### config.mk
export PLATFORM = asap7
export DESIGN_NAME = debounce_multi
export DESIGN_NICKNAME = d
export VERILOG_FILES = /design/src/rtl/debounce_pkg.sv /design/src/rtl/debounce_ch.sv /design/src/rtl/debounce_multi.sv
export SDC_FILE = /design/constraint.sdc
export NUM_CORES = 1
export LEC_CHECK = 0
export BUFFER_PORTS_ARGS = -buffer_cell BUFx2_ASAP7_75t_R
export CAP_MARGIN = 40
export CORE_AREA = 1 1 10.2 12.2
export CORNER = WC
export DETAILED_ROUTE_END_ITERATION = 8
export DIE_AREA = 0 0 11.2 13.2
export GPL_TIMING_DRIVEN = 0
export PLACE_DENSITY = 0.51
export SYNTH_ARGS = -nofsm -noshare
export SYNTH_HDL_FRONTEND = slang
export SYNTH_HIERARCHICAL = 1
export SYNTH_MINIMUM_KEEP_SIZE = 0
export SYNTH_SLANG_ARGS = --single-unit
### constraint.sdc
# times in ps, capacitances in fF
create_clock -name clk -period 378 [get_ports clk]
set_input_delay 75.6 -clock clk [delete_from_list [all_inputs] [get_ports clk]]
set_output_delay 75.6 -clock clk [all_outputs]
set_load 1 [all_outputs]
### src/rtl/debounce_pkg.sv
// Shared constants and helpers for the multi-channel switch debouncer.
package debounce_pkg;

    localparam int unsigned DEFAULT_STABLE_CYCLES = 25;
    localparam int unsigned DEFAULT_SYNC_STAGES   = 2;

    typedef int unsigned width_t;

    // Counter only has to reach STABLE_CYCLES-1, so clog2 of the threshold is enough.
    function automatic width_t cnt_width(input int unsigned stable_cycles);
        return (stable_cycles < 2) ? width_t'(1) : width_t'($clog2(stable_cycles));
    endfunction

endpackage

### src/rtl/debounce_ch.sv
// One debouncer channel: input synchronizer, stability counter, debounced
// state and registered rise/fall event pulses.
module debounce_ch
    import debounce_pkg::*;
#(
    parameter int unsigned STABLE_CYCLES = DEFAULT_STABLE_CYCLES,
    parameter int unsigned SYNC_STAGES   = DEFAULT_SYNC_STAGES,
    parameter logic        INIT_LEVEL    = 1'b0,
    parameter int unsigned CNT_W         = cnt_width(STABLE_CYCLES)
) (
    input  logic clk,
    input  logic rst_n,
    input  logic tick,
    input  logic din,
    output logic db_out,
    output logic rise,
    output logic fall,
    output logic busy
);

    localparam logic [CNT_W-1:0] CNT_LAST = CNT_W'(STABLE_CYCLES - 1);

    logic [SYNC_STAGES-1:0] sync_q, sync_d;
    logic [CNT_W-1:0]       cnt_q, cnt_d;
    logic                   db_q, db_d;
    logic                   rise_q, rise_d;
    logic                   fall_q, fall_d;
    logic                   sync_out;

    assign sync_out = sync_q[SYNC_STAGES-1];

    always_comb begin
        sync_d = {sync_q[SYNC_STAGES-2:0], din};
        cnt_d  = cnt_q;
        db_d   = db_q;
        rise_d = 1'b0;
        fall_d = 1'b0;
        // Any sample agreeing with the current state restarts qualification.
        if (sync_out == db_q) begin
            cnt_d = '0;
        end else if (tick) begin
            if (cnt_q == CNT_LAST) begin
                db_d   = sync_out;
                cnt_d  = '0;
                rise_d = sync_out;
                fall_d = ~sync_out;
            end else begin
                cnt_d = cnt_q + 1'b1;
            end
        end
    end

    always_ff @(posedge clk) begin
        if (!rst_n) begin
            sync_q <= {SYNC_STAGES{INIT_LEVEL}};
            cnt_q  <= '0;
            db_q   <= INIT_LEVEL;
            rise_q <= 1'b0;
            fall_q <= 1'b0;
        end else begin
            sync_q <= sync_d;
            cnt_q  <= cnt_d;
            db_q   <= db_d;
            rise_q <= rise_d;
            fall_q <= fall_d;
        end
    end

    assign db_out = db_q;
    assign rise   = rise_q;
    assign fall   = fall_q;
    assign busy   = (cnt_q != '0);

endmodule

### src/rtl/debounce_multi.sv
// N-channel switch/button debouncer; each bit of din gets an independent
// debounce_ch sharing clk, reset and the prescaler tick.
module debounce_multi
    import debounce_pkg::*;
#(
    parameter int unsigned N_CH          = 4,
    parameter int unsigned STABLE_CYCLES = DEFAULT_STABLE_CYCLES,
    parameter int unsigned SYNC_STAGES   = DEFAULT_SYNC_STAGES,
    parameter logic        INIT_LEVEL    = 1'b0
) (
    input  logic            clk,
    input  logic            rst_n,
    input  logic            tick,
    input  logic [N_CH-1:0] din,
    output logic [N_CH-1:0] db_out,
    output logic [N_CH-1:0] rise,
    output logic [N_CH-1:0] fall,
    output logic [N_CH-1:0] busy
);

    localparam int unsigned CNT_W = cnt_width(STABLE_CYCLES);

    generate
        for (genvar gi = 0; gi < N_CH; gi++) begin : g_ch
            debounce_ch #(
                .STABLE_CYCLES (STABLE_CYCLES),
                .SYNC_STAGES   (SYNC_STAGES),
                .INIT_LEVEL    (INIT_LEVEL),
                .CNT_W         (CNT_W)
            ) u_ch (
                .clk    (clk),
                .rst_n  (rst_n),
                .tick   (tick),
                .din    (din[gi]),
                .db_out (db_out[gi]),
                .rise   (rise[gi]),
                .fall   (fall[gi]),
                .busy   (busy[gi])
            );
        end
    endgenerate

endmodule

==> results of run 1 <==
registers in the layout (all words and copies together), names as in the netlist:
signal	flops
g_ch.u_ch/cnt_q	20
g_ch.u_ch/db_out	4
g_ch.u_ch/fall	4
g_ch.u_ch/rise	4
g_ch.u_ch/sync_q	8
through the flow:
| step | setup TNS [ps] | area, µm² | total power, mW |
|---|---|---|---|
| 4_1_cts | 0 | 31.11 | 0.1695 |
| 2_1_floorplan | 0 | 25.43 | 0.1096 |
| 6_report | 0 | 31.24 | 0.1679 |
| 3_3_place_gp | -1.939 | 29.42 | 0.1126 |
| 3_5_place_dp | -1.465 | 29.42 | 0.1126 |
| 5_1_grt | -14.94 | 31.24 | 0.1727 |
routing by layer:
metal,GRT usage,up-vias,wire length (µm)
M7,0,-,0
M6,0,0,0
M2,0.07223,764,165
M3,0.05998,40,165
M1,-,691,-
M4,0.01738,12,28
M5,0.01296,2,11
cell type report:
cell class,instances,area share
inverters,36,0.05040
repair buffers,35,0.08353
plain buffers,4,0.01867
clock inverters,1,0.002333
flip-flops and latches,40,0.3733
clock buffers,7,0.02380
multi-input cells,108,0.3714
well taps,82,0.07653
report_power, final:
group | internal, mW | switching, mW
registers | 0.0990 | 0.000800
logic | 0.00431 | 0.00427
clock network | 0.0271 | 0.0319
Yosys cell counts:
cell / number
AND2x2: 20
AND3x1: 20
AND3x4: 4
AND4x1: 4
AND4x2: 8
BUFx6f: 4
DFFHQNx1: 40
INVx1: 36
NAND2x1: 16
NOR2x1: 4
OA211x2: 4
OAI21x1: 4
OR3x1: 4
OR4x2: 4
OR5x2: 4
XNOR2x2: 8
XOR2x2: 4
logic make-up (layout without fill, tap and decap cells):
family,after synthesis,in the layout
buf+inv,40,83
xor+xnor,12,12
flops,40,40
compound gates,8,8
simple gates,88,88
how the worst max path moves through the flow:
stage,slack (ps),endpoint,start
floorplan,64,g_ch[0].u_ch/db_out,g_ch[0].u_ch/cnt_q[0]
global placement,-1,g_ch[3].u_ch/cnt_q[4],tick
detailed placement,-0.7,g_ch[2].u_ch/cnt_q[4],tick
CTS,0.01,busy[0],g_ch[0].u_ch/cnt_q[0]
global route,-6,busy[2],g_ch[2].u_ch/cnt_q[1]
finish,8,busy[0],g_ch[0].u_ch/cnt_q[0]
timing repair:
action / 4_1_cts / 5_1_grt
pin swaps: 0 / 4
setup endpoints to repair: 4 / 4
endpoints found under the hold margin: 0 / 0
gates resized for setup: 0 / 4
setup buffers: 12 / 1
gates cloned: 0 / 0
==> run summary, run 1 <==
CTS Root Cell - BUFx4
top cells by area, synth - DFFHQNx1 46%, AND2x2 6.9%, AND3x1 6.9%
Worst path top cell family by delay - flip-flops
PwrDens - 5372 nW/µm²
largest net degree at the start of global routing - 25
Fill cells - 492
final-report setup violation count - 0
All-Layer GR Usage - 0.03288
Compound-Gate Fraction of Synth Area - 0.03670
register area - 11.66 µm²
Die Width - 11.20 µm
status - completed
CTS sink cnt - 40
ant diodes - 0
Ys Warns - 36
area leader, netlist - DFFHQNx1
Synth Net Count - 195
Final Core Density - 0.3093
worst-path fanout max - 3
cell area after synthesis - 25.43 µm²
RR Startpoint - g_ch[0].u_ch/cnt_q[0]
hold path depth - 2
Crit. path cell count - 4
core area - 101.0 µm²
Pleak - 438.9 nW
antenna-violating nets left - 0
cells along the critical path - AND3x4 > AND3x1 > INVx1 > BUFx3
xor/xnor share of the synthesized area - 0.07569
Ports - 23
CTS buffer count - 5
1st-iter DRT viols - 24
Worst slew margin - 0.6126
Crit. End Element - output port
DR WL/cell - 1.185 µm
synth unique cells - 17
sequential cell area fraction in the yosys report - 0.4587
RSZ-0062 raised after global routing - yes
part of the cycle the worst path needs - 0.9798
first-pass GRT wire length - 629 µm
r2r worst-path depth - 4
Avg Inst Size Synth - 0.1353 µm²
commonest non-fill, non-tap cells in the layout - 40 x DFFHQNx1, 36 x INVx1, 31 x BUFx2, 20 x AND3x1, 20 x AND2x2
Max Clock Freq - 2.700 GHz
crit path launch type - flop
total gr overflow - 0
vias in the first global route - 1477
reg2reg setup slack - 51 ps
Pins Over Slew Limit - 0
Buf/Inv on CP - 2
top-area cell type share of the netlist area - 0.4587
share of cells above drive strength 1 - 0.4459
Detailed Route WL - 371 µm
largest family of logic cells by synthesized area - simple AND/OR/NAND/NOR gates
pre-CTS setup slack - -0.7131 ps
hold_buf cts - 0
via count - 1509
hold crit path type - in2reg
drt first pass iters - 2
dpl hpwl - 264.3 µm
Worst Path Class, Setup - reg2out
H-Tree Depth - 2
final setup margin - 7.618 ps
Slew @ Worst Pin - 124.0 ps
Clock Tree Buf Depth - 2
Die Span Y - 13.20 µm
port bufs - 22
Worst Hold End - g_ch[3].u_ch/sync_q[0]
simple-gate area share of the yosys netlist - 0.3440
CTS tree - built
routability cong. - 0.4977
multi-input logic area - 11.61 µm²
Core Rows - 41
crit-path max cell delay - 90 ps
Initial Util - 0.2517
Peak VDD IR - 1.242 mV
slowest stage cell, crit path - DFFHQNx1
Final Hold Slack - 19.17 ps
Final #Nets - 237
die area - 147.8 µm²
Clock Skews - 5.523 ps
Non-Filler Instances - 313
Mapped Cells - 188
placed insts - 292
min Tclk post-route - 370.4 ps
Syn-to-layout area delta - 22.88%
Max Cap Viol - 0
FF-to-FF End - g_ch[0].u_ch/cnt_q[4]
routed vias/inst - 4.821
Clk Latency, worst-skew pair - 81 ps
Seq cells post-synth - 40
Req. time, crit path - 302 ps
most common cell after layout, fill and taps aside - DFFHQNx1
drc violations - 0
min-delay src - din[3]
adder-cell share of the synthesized area - 0
CP Data Arrival Time - 295 ps
Clk pin slew, worst setup/hold paths - 37 ps
final hold violation count - 0
Power figures use the tool's default switching activity.
==> run 2, diff against run 1 <==
==> constraint.sdc (replaced) <==
# times in ps, capacitances in fF
create_clock -name clk -period 378 [get_ports clk]
set_input_delay 75.6 -clock clk [delete_from_list [all_inputs] [get_ports clk]]
set_output_delay 75.6 -clock clk [all_outputs]
set_load 5 [all_outputs]
==> run 2 against run 1 <==
Combinational power rose by 5.8%. First-iteration DRC count rose by 29%. Sequential share of layout area fell by 0.26 points. Largest power group unchanged.
==> run summary, run 2 (synthesis results as in run 1) <==
M2 WL - 164 µm
net switching component of the power - 37.37 µW
RSZ-0062 raised after global routing - yes
GR Util M3 - 0.06059
PwrDens - 5352 nW/µm²
Req. time, crit path - 302 ps
Worst slew margin - 0.6116
Clock Tree Buf Depth - 2
switching share of power - 0.2219
dpl hpwl - 264.3 µm
share of cells above drive strength 1 - 0.4530
GR Util M4 - 0.01738
drc violations - 0
grt peak-use layer - M2
hold_buf cts - 0
part of the cycle the worst path needs - 0.9986
die area - 147.8 µm²
core area - 101.0 µm²
min Tclk post-route - 377.5 ps
routed wl M3 - 168 µm
Max Clock Freq - 2.649 GHz
TNS Setup - 0 ps
drt first pass iters - 2
routed vias/inst - 4.854
Slew @ Worst Pin - 124.3 ps
CTS buffer count - 5
Pleak - 443.3 nW
Regs by FF count - g_ch.u_ch/cnt_q (20), g_ch.u_ch/sync_q (8)
power share of the clock group - 0.351
worst-path fanout max - 2
Clock Skews - 5.615 ps
most common cell after layout, fill and taps aside - DFFHQNx1
hold crit path type - in2reg
grt M2 use - 0.07249
CP Data Arrival Time - 302 ps
H-Tree Depth - 2
Ports - 23
routability cong. - 0.4977
final hold violation count - 0
total gr overflow - 0
commonest non-fill, non-tap cells in the layout - 40 x DFFHQNx1, 36 x INVx1, 34 x BUFx2, 20 x AND3x1, 20 x AND2x2
Largest register FFs - 20
Final Power - 168.4 µW
Syn-to-layout area delta - 23.74%
slowest stage cell, crit path - DFFHQNx1
CTS tree - built
port bufs - 22
Die Width - 11.20 µm
Peak VDD IR - 1.242 mV
largest net degree at the start of global routing - 25
status - completed
Largest Register - g_ch.u_ch/cnt_q
Max Cap Viol - 0
first-pass GRT wire length - 634 µm
antenna-violating nets left - 0
Final #Nets - 240
ant diodes - 0
All-Layer GR Usage - 0.03307
DR WL/cell - 1.180 µm
crit-path max cell delay - 90 ps
cells along the critical path - AND3x4 > AND3x1 > INVx1 > BUFx3
CTS Root Cell - BUFx4
Int Power - 130.6 µW
Final Core Density - 0.3114
Worst Path Class, Setup - reg2out
Detailed Route WL - 373 µm
Initial Util - 0.2517
Clk pin slew, worst setup/hold paths - 37 ps
DR WL M4 - 28 µm
Crit. End Element - output port
Buf/Inv on CP - 2
1st-iter DRT viols - 31
via count - 1534
Die Span Y - 13.20 µm
Worst path top cell family by delay - flip-flops
Clk Latency, worst-skew pair - 81 ps
CTS sink cnt - 40
Fill cells - 490
vias in the first global route - 1500
Core Rows - 41
final-report setup violation count - 0
Flop pwr share - 0.594
crit path launch type - flop
combinational share of power - 0.056
Pins Over Slew Limit - 0
==> run 2: cell types whose count changed in the layout (fill, tap and decap cells not counted), sizes merged <==
cell and delta:
BUF +3
==> run 2: through the flow <==
step	hold slack, ps	setup WS (ps)	cells	area [µm²]
floorplan	82.85	63.68	188	25.43
global placement	90.36	-1.265	292	29.42
detailed placement	91.47	-0.7131	292	29.42
global route	16.61	-12.04	316	31.46
CTS	17.87	-3.263	316	31.46
finish	19.01	0.5344	316	31.46
==> run 2: final cells by class <==
type | instances | area, µm² | area share
inverters | 36 | 1.575 | 0.05005
clock inverters | 1 | 0.07290 | 0.002317
well taps | 82 | 2.391 | 0.07600
clock buffers | 7 | 0.7436 | 0.02363
multi-input cells | 108 | 11.61 | 0.3689
plain buffers | 4 | 0.5832 | 0.01854
repair buffers | 38 | 2.829 | 0.08990
flip-flops and latches | 40 | 11.66 | 0.3707
==> run 2: layer usage <==
metal  part of all wire  vias to the layer above
M1                    -                      697
M2                 0.44                      778
M3                 0.45                       45
M4                0.075                       12
M5                0.029                        2
M6                    0                        0
M7                    0                        -
==> run 2: worst register-to-register path, stage delays in order, from the launching register on <==
cell	delay, ps
DFFHQNx1	91
BUFx2	48
OR5x2	93
XNOR2x2	47
AND2x2	28
==> run 2: worst paths after layout <==
check,end,depth (start not counted),start,slack [ps]
max,busy[0],4,g_ch[0].u_ch/cnt_q[0],0.5
min,g_ch[3].u_ch/sync_q[0],2,din[3],19
max reg2reg,g_ch[0].u_ch/cnt_q[4],4,g_ch[0].u_ch/cnt_q[0],51
min reg2reg,g_ch[2].u_ch/sync_q[1],2,g_ch[2].u_ch/sync_q[0],91
==> run 2: power by group through the flow <==
stage	Combinational [mW]	Clock, mW	Sequential (mW)
after CTS	0.00948	0.0606	0.0999
after global placement	0.00875	0	0.104
final	0.00942	0.0590	0.0999
after global routing	0.00996	0.0633	0.0999
after floorplan	0.00590	0	0.104
after detailed placement	0.00877	0	0.104
==> run 2: what timing repair did <==
action                                 in CTS  in global routing
setup buffers                              16                  0
resized for setup                           4                  0
setup endpoints to repair                   4                  4
endpoints found under the hold margin       0                  0
pin swaps                                   4                  3
==> run 3, diff against run 2 <==
--- a/config.mk
+++ b/config.mk
@@ -7,12 +7,14 @@
 export LEC_CHECK = 0
 export BUFFER_PORTS_ARGS = -buffer_cell BUFx2_ASAP7_75t_R
 export CAP_MARGIN = 40
-export CORE_AREA = 1 1 10.2 12.2
+export CELL_PAD_IN_SITES_DETAIL_PLACEMENT = 1
+export CELL_PAD_IN_SITES_GLOBAL_PLACEMENT = 1
+export CORE_AREA = 1 1 7.9 9.5
 export CORNER = WC
 export DETAILED_ROUTE_END_ITERATION = 8
-export DIE_AREA = 0 0 11.2 13.2
+export DIE_AREA = 0 0 8.9 10.5
 export GPL_TIMING_DRIVEN = 0
-export PLACE_DENSITY = 0.51
+export PLACE_DENSITY = 0.87
 export SYNTH_ARGS = -nofsm -noshare
 export SYNTH_HDL_FRONTEND = slang
 export SYNTH_HIERARCHICAL = 1
==> run 3 against run 2 <==
Power decreased by 3.4%. Clock power decreased by 9.3%. Largest power group unchanged. Sequential power about the same. Fmax decreased by 1.2%. Clock skew increased by 3.1 ps. Combinational power increased by 0.8%. The flow now finishes with violations (setup timing). Setup slack got worse by 4.5 ps. Non-clock buffer count increased by 1. Via count increased by 5.1%. Final area decreased by 1.9%. Sequential cell count unchanged. Global-route usage increased by 2.4 points.
==> run summary, run 3 (synthesis results as in run 1) <==
violated checks - setup timing
r2r worst-path depth - 5
PwrDens - 5273 nW/µm²
drc violations - 0
min Tclk post-route - 381.9 ps
placed insts - 272
routability cong. - 0.4944
H-Tree Depth - 2
Final Hold Slack - 14.19 ps
antenna-violating nets left - 0
FF-to-FF End - g_ch[0].u_ch/cnt_q[4]
CP Data Arrival Time - 306 ps
final setup margin - -3.918 ps
share of cells above drive strength 1 - 0.4553
Clock Tree Buf Depth - 2
switching share of power - 0.2265
Ports - 23
Max Clock Freq - 2.618 GHz
final-report setup violation count - 3
Peak VDD IR - 1.354 mV
port bufs - 22
Clk pin slew, worst setup/hold paths - 59 ps
M2 WL - 146 µm
via count - 1612
Flop pwr share - 0.613
routed vias/inst - 5.428
1st-iter DRT viols - 9
net switching component of the power - 36.85 µW
Int Power - 125.4 µW
status - finished with violations
register area - 11.66 µm²
hold_buf cts - 0
DR WL M4 - 28 µm
Largest register FFs - 20
CTS tree - built
hold crit path type - in2reg
Syn-to-layout area delta - 21.33%
Non-Filler Instances - 297
Pins Over Slew Limit - 0
Pleak - 442.7 nW
min-delay src - din[2]
combinational share of power - 0.058
Req. time, crit path - 302 ps
most common cell after layout, fill and taps aside - BUFx2
multi-input logic area - 11.61 µm²
part of the cycle the worst path needs - 1.010
crit path launch type - flop
RSZ-0062 raised after global routing - yes
Crit. End Element - output port
CTS sink cnt - 40
Clock Skews - 8.732 ps
first-pass GRT wire length - 681 µm
worst-path fanout max - 2
Max Cap Viol - 0
reg2reg setup slack - 34 ps
Final #Nets - 241
CTS buffer count - 5
Worst Path Class, Setup - reg2out
die area - 93.45 µm²
Die Span Y - 10.50 µm
Core Rows - 31
Fill cells - 413
Worst Hold End - g_ch[2].u_ch/sync_q[0]
Slew @ Worst Pin - 125.0 ps
drt first pass iters - 2
RR Startpoint - g_ch[0].u_ch/cnt_q[2]
CTS Root Cell - BUFx2
final hold violation count - 0
vias in the first global route - 1668
Regs by FF count - g_ch.u_ch/cnt_q (20), g_ch.u_ch/sync_q (8)
core area - 57.40 µm²
All-Layer GR Usage - 0.05667
Final Core Density - 0.5375
DR WL/cell - 1.343 µm
hold path depth - 2
Detailed Route WL - 399 µm
Worst slew margin - 0.6095
total gr overflow - 0
Die Width - 8.900 µm
Initial Util - 0.4430
routed wl M3 - 214 µm
commonest non-fill, non-tap cells in the layout - 41 x BUFx2, 40 x DFFHQNx1, 36 x INVx1, 20 x AND3x1, 20 x AND2x2
power share of the clock group - 0.329
dpl hpwl - 281.9 µm
largest net degree at the start of global routing - 25
Clk Latency, worst-skew pair - 80 ps
ant diodes - 0
Largest Register - g_ch.u_ch/cnt_q
==> run 3: cell count changes in the layout (fill, tap and decap cells not counted) <==
| cell | previous run | this run |
|---|---|---|
| BUFx2 | 34 | 41 |
| BUFx4 | 5 | 0 |
| BUFx4f | 2 | 0 |
| BUFx10 | 0 | 1 |
==> run 3: through the flow <==
step / power (mW) / cell area [µm²] / setup slack [ps] / setup TNS, ps
3_5_place_dp: 0.1130 / 28.84 / -1.773 / -4.033
6_report: 0.1627 / 30.85 / -3.918 / -8.339
5_1_grt: 0.1676 / 30.85 / -18.52 / -65.33
3_3_place_gp: 0.1128 / 28.84 / -0.06148 / -0.06148
2_1_floorplan: 0.1099 / 25.43 / 63.68 / 0
4_1_cts: 0.1644 / 30.78 / -7.881 / -22.16
==> run 3: power by group through the flow <==
stage	clock network (mW)	registers [mW]	logic, mW
global placement	0	0.104	0.00867
detailed placement	0	0.104	0.00883
floorplan	0	0.104	0.00590
finish	0.0535	0.0997	0.00950
global route	0.0578	0.0998	0.0100
CTS	0.0551	0.0997	0.00955
==> run 3: how the worst max path moves through the flow <==
stage	startpoint	to	slack, ps	cells after the start
detailed placement	tick	g_ch[2].u_ch/cnt_q[4]	-2	5
finish	g_ch[2].u_ch/cnt_q[1]	busy[2]	-4	4
floorplan	g_ch[0].u_ch/cnt_q[0]	g_ch[0].u_ch/db_out	64	5
global placement	tick	g_ch[2].u_ch/cnt_q[4]	-0.06	5
CTS	g_ch[2].u_ch/cnt_q[1]	busy[2]	-8	4
global route	g_ch[2].u_ch/cnt_q[1]	busy[2]	-19	4
==> run 3: worst max-delay path: stages (launching register included) <==
cell	delay (ps)
DFFHQNx1	97
AND3x4	46
AND3x1	36
INVx1	13
BUFx3	35
==> run 3: per-layer routing <==
metal  GRT usage  share of wire
M6             0              0
M2        0.1013           0.37
M4       0.02821          0.070
M7             0              0
M5       0.01735          0.025
M3        0.1272           0.54
==> run 3: area by class of cell <==
class	instances	share of cell area
inverters	36	0.05104
clock buffers	7	0.02079
plain buffers	4	0.01890
clock inverters	1	0.002363
repair buffers	39	0.09405
multi-input cells	108	0.3762
well taps	62	0.05860
flip-flops and latches	40	0.3781
==> run 3: what timing repair did <==
item / CTS / global route
setup endpoints to repair: 4 / 4
resized for setup: 4 / 0
pin swaps: 4 / 3
setup buffers: 16 / 1
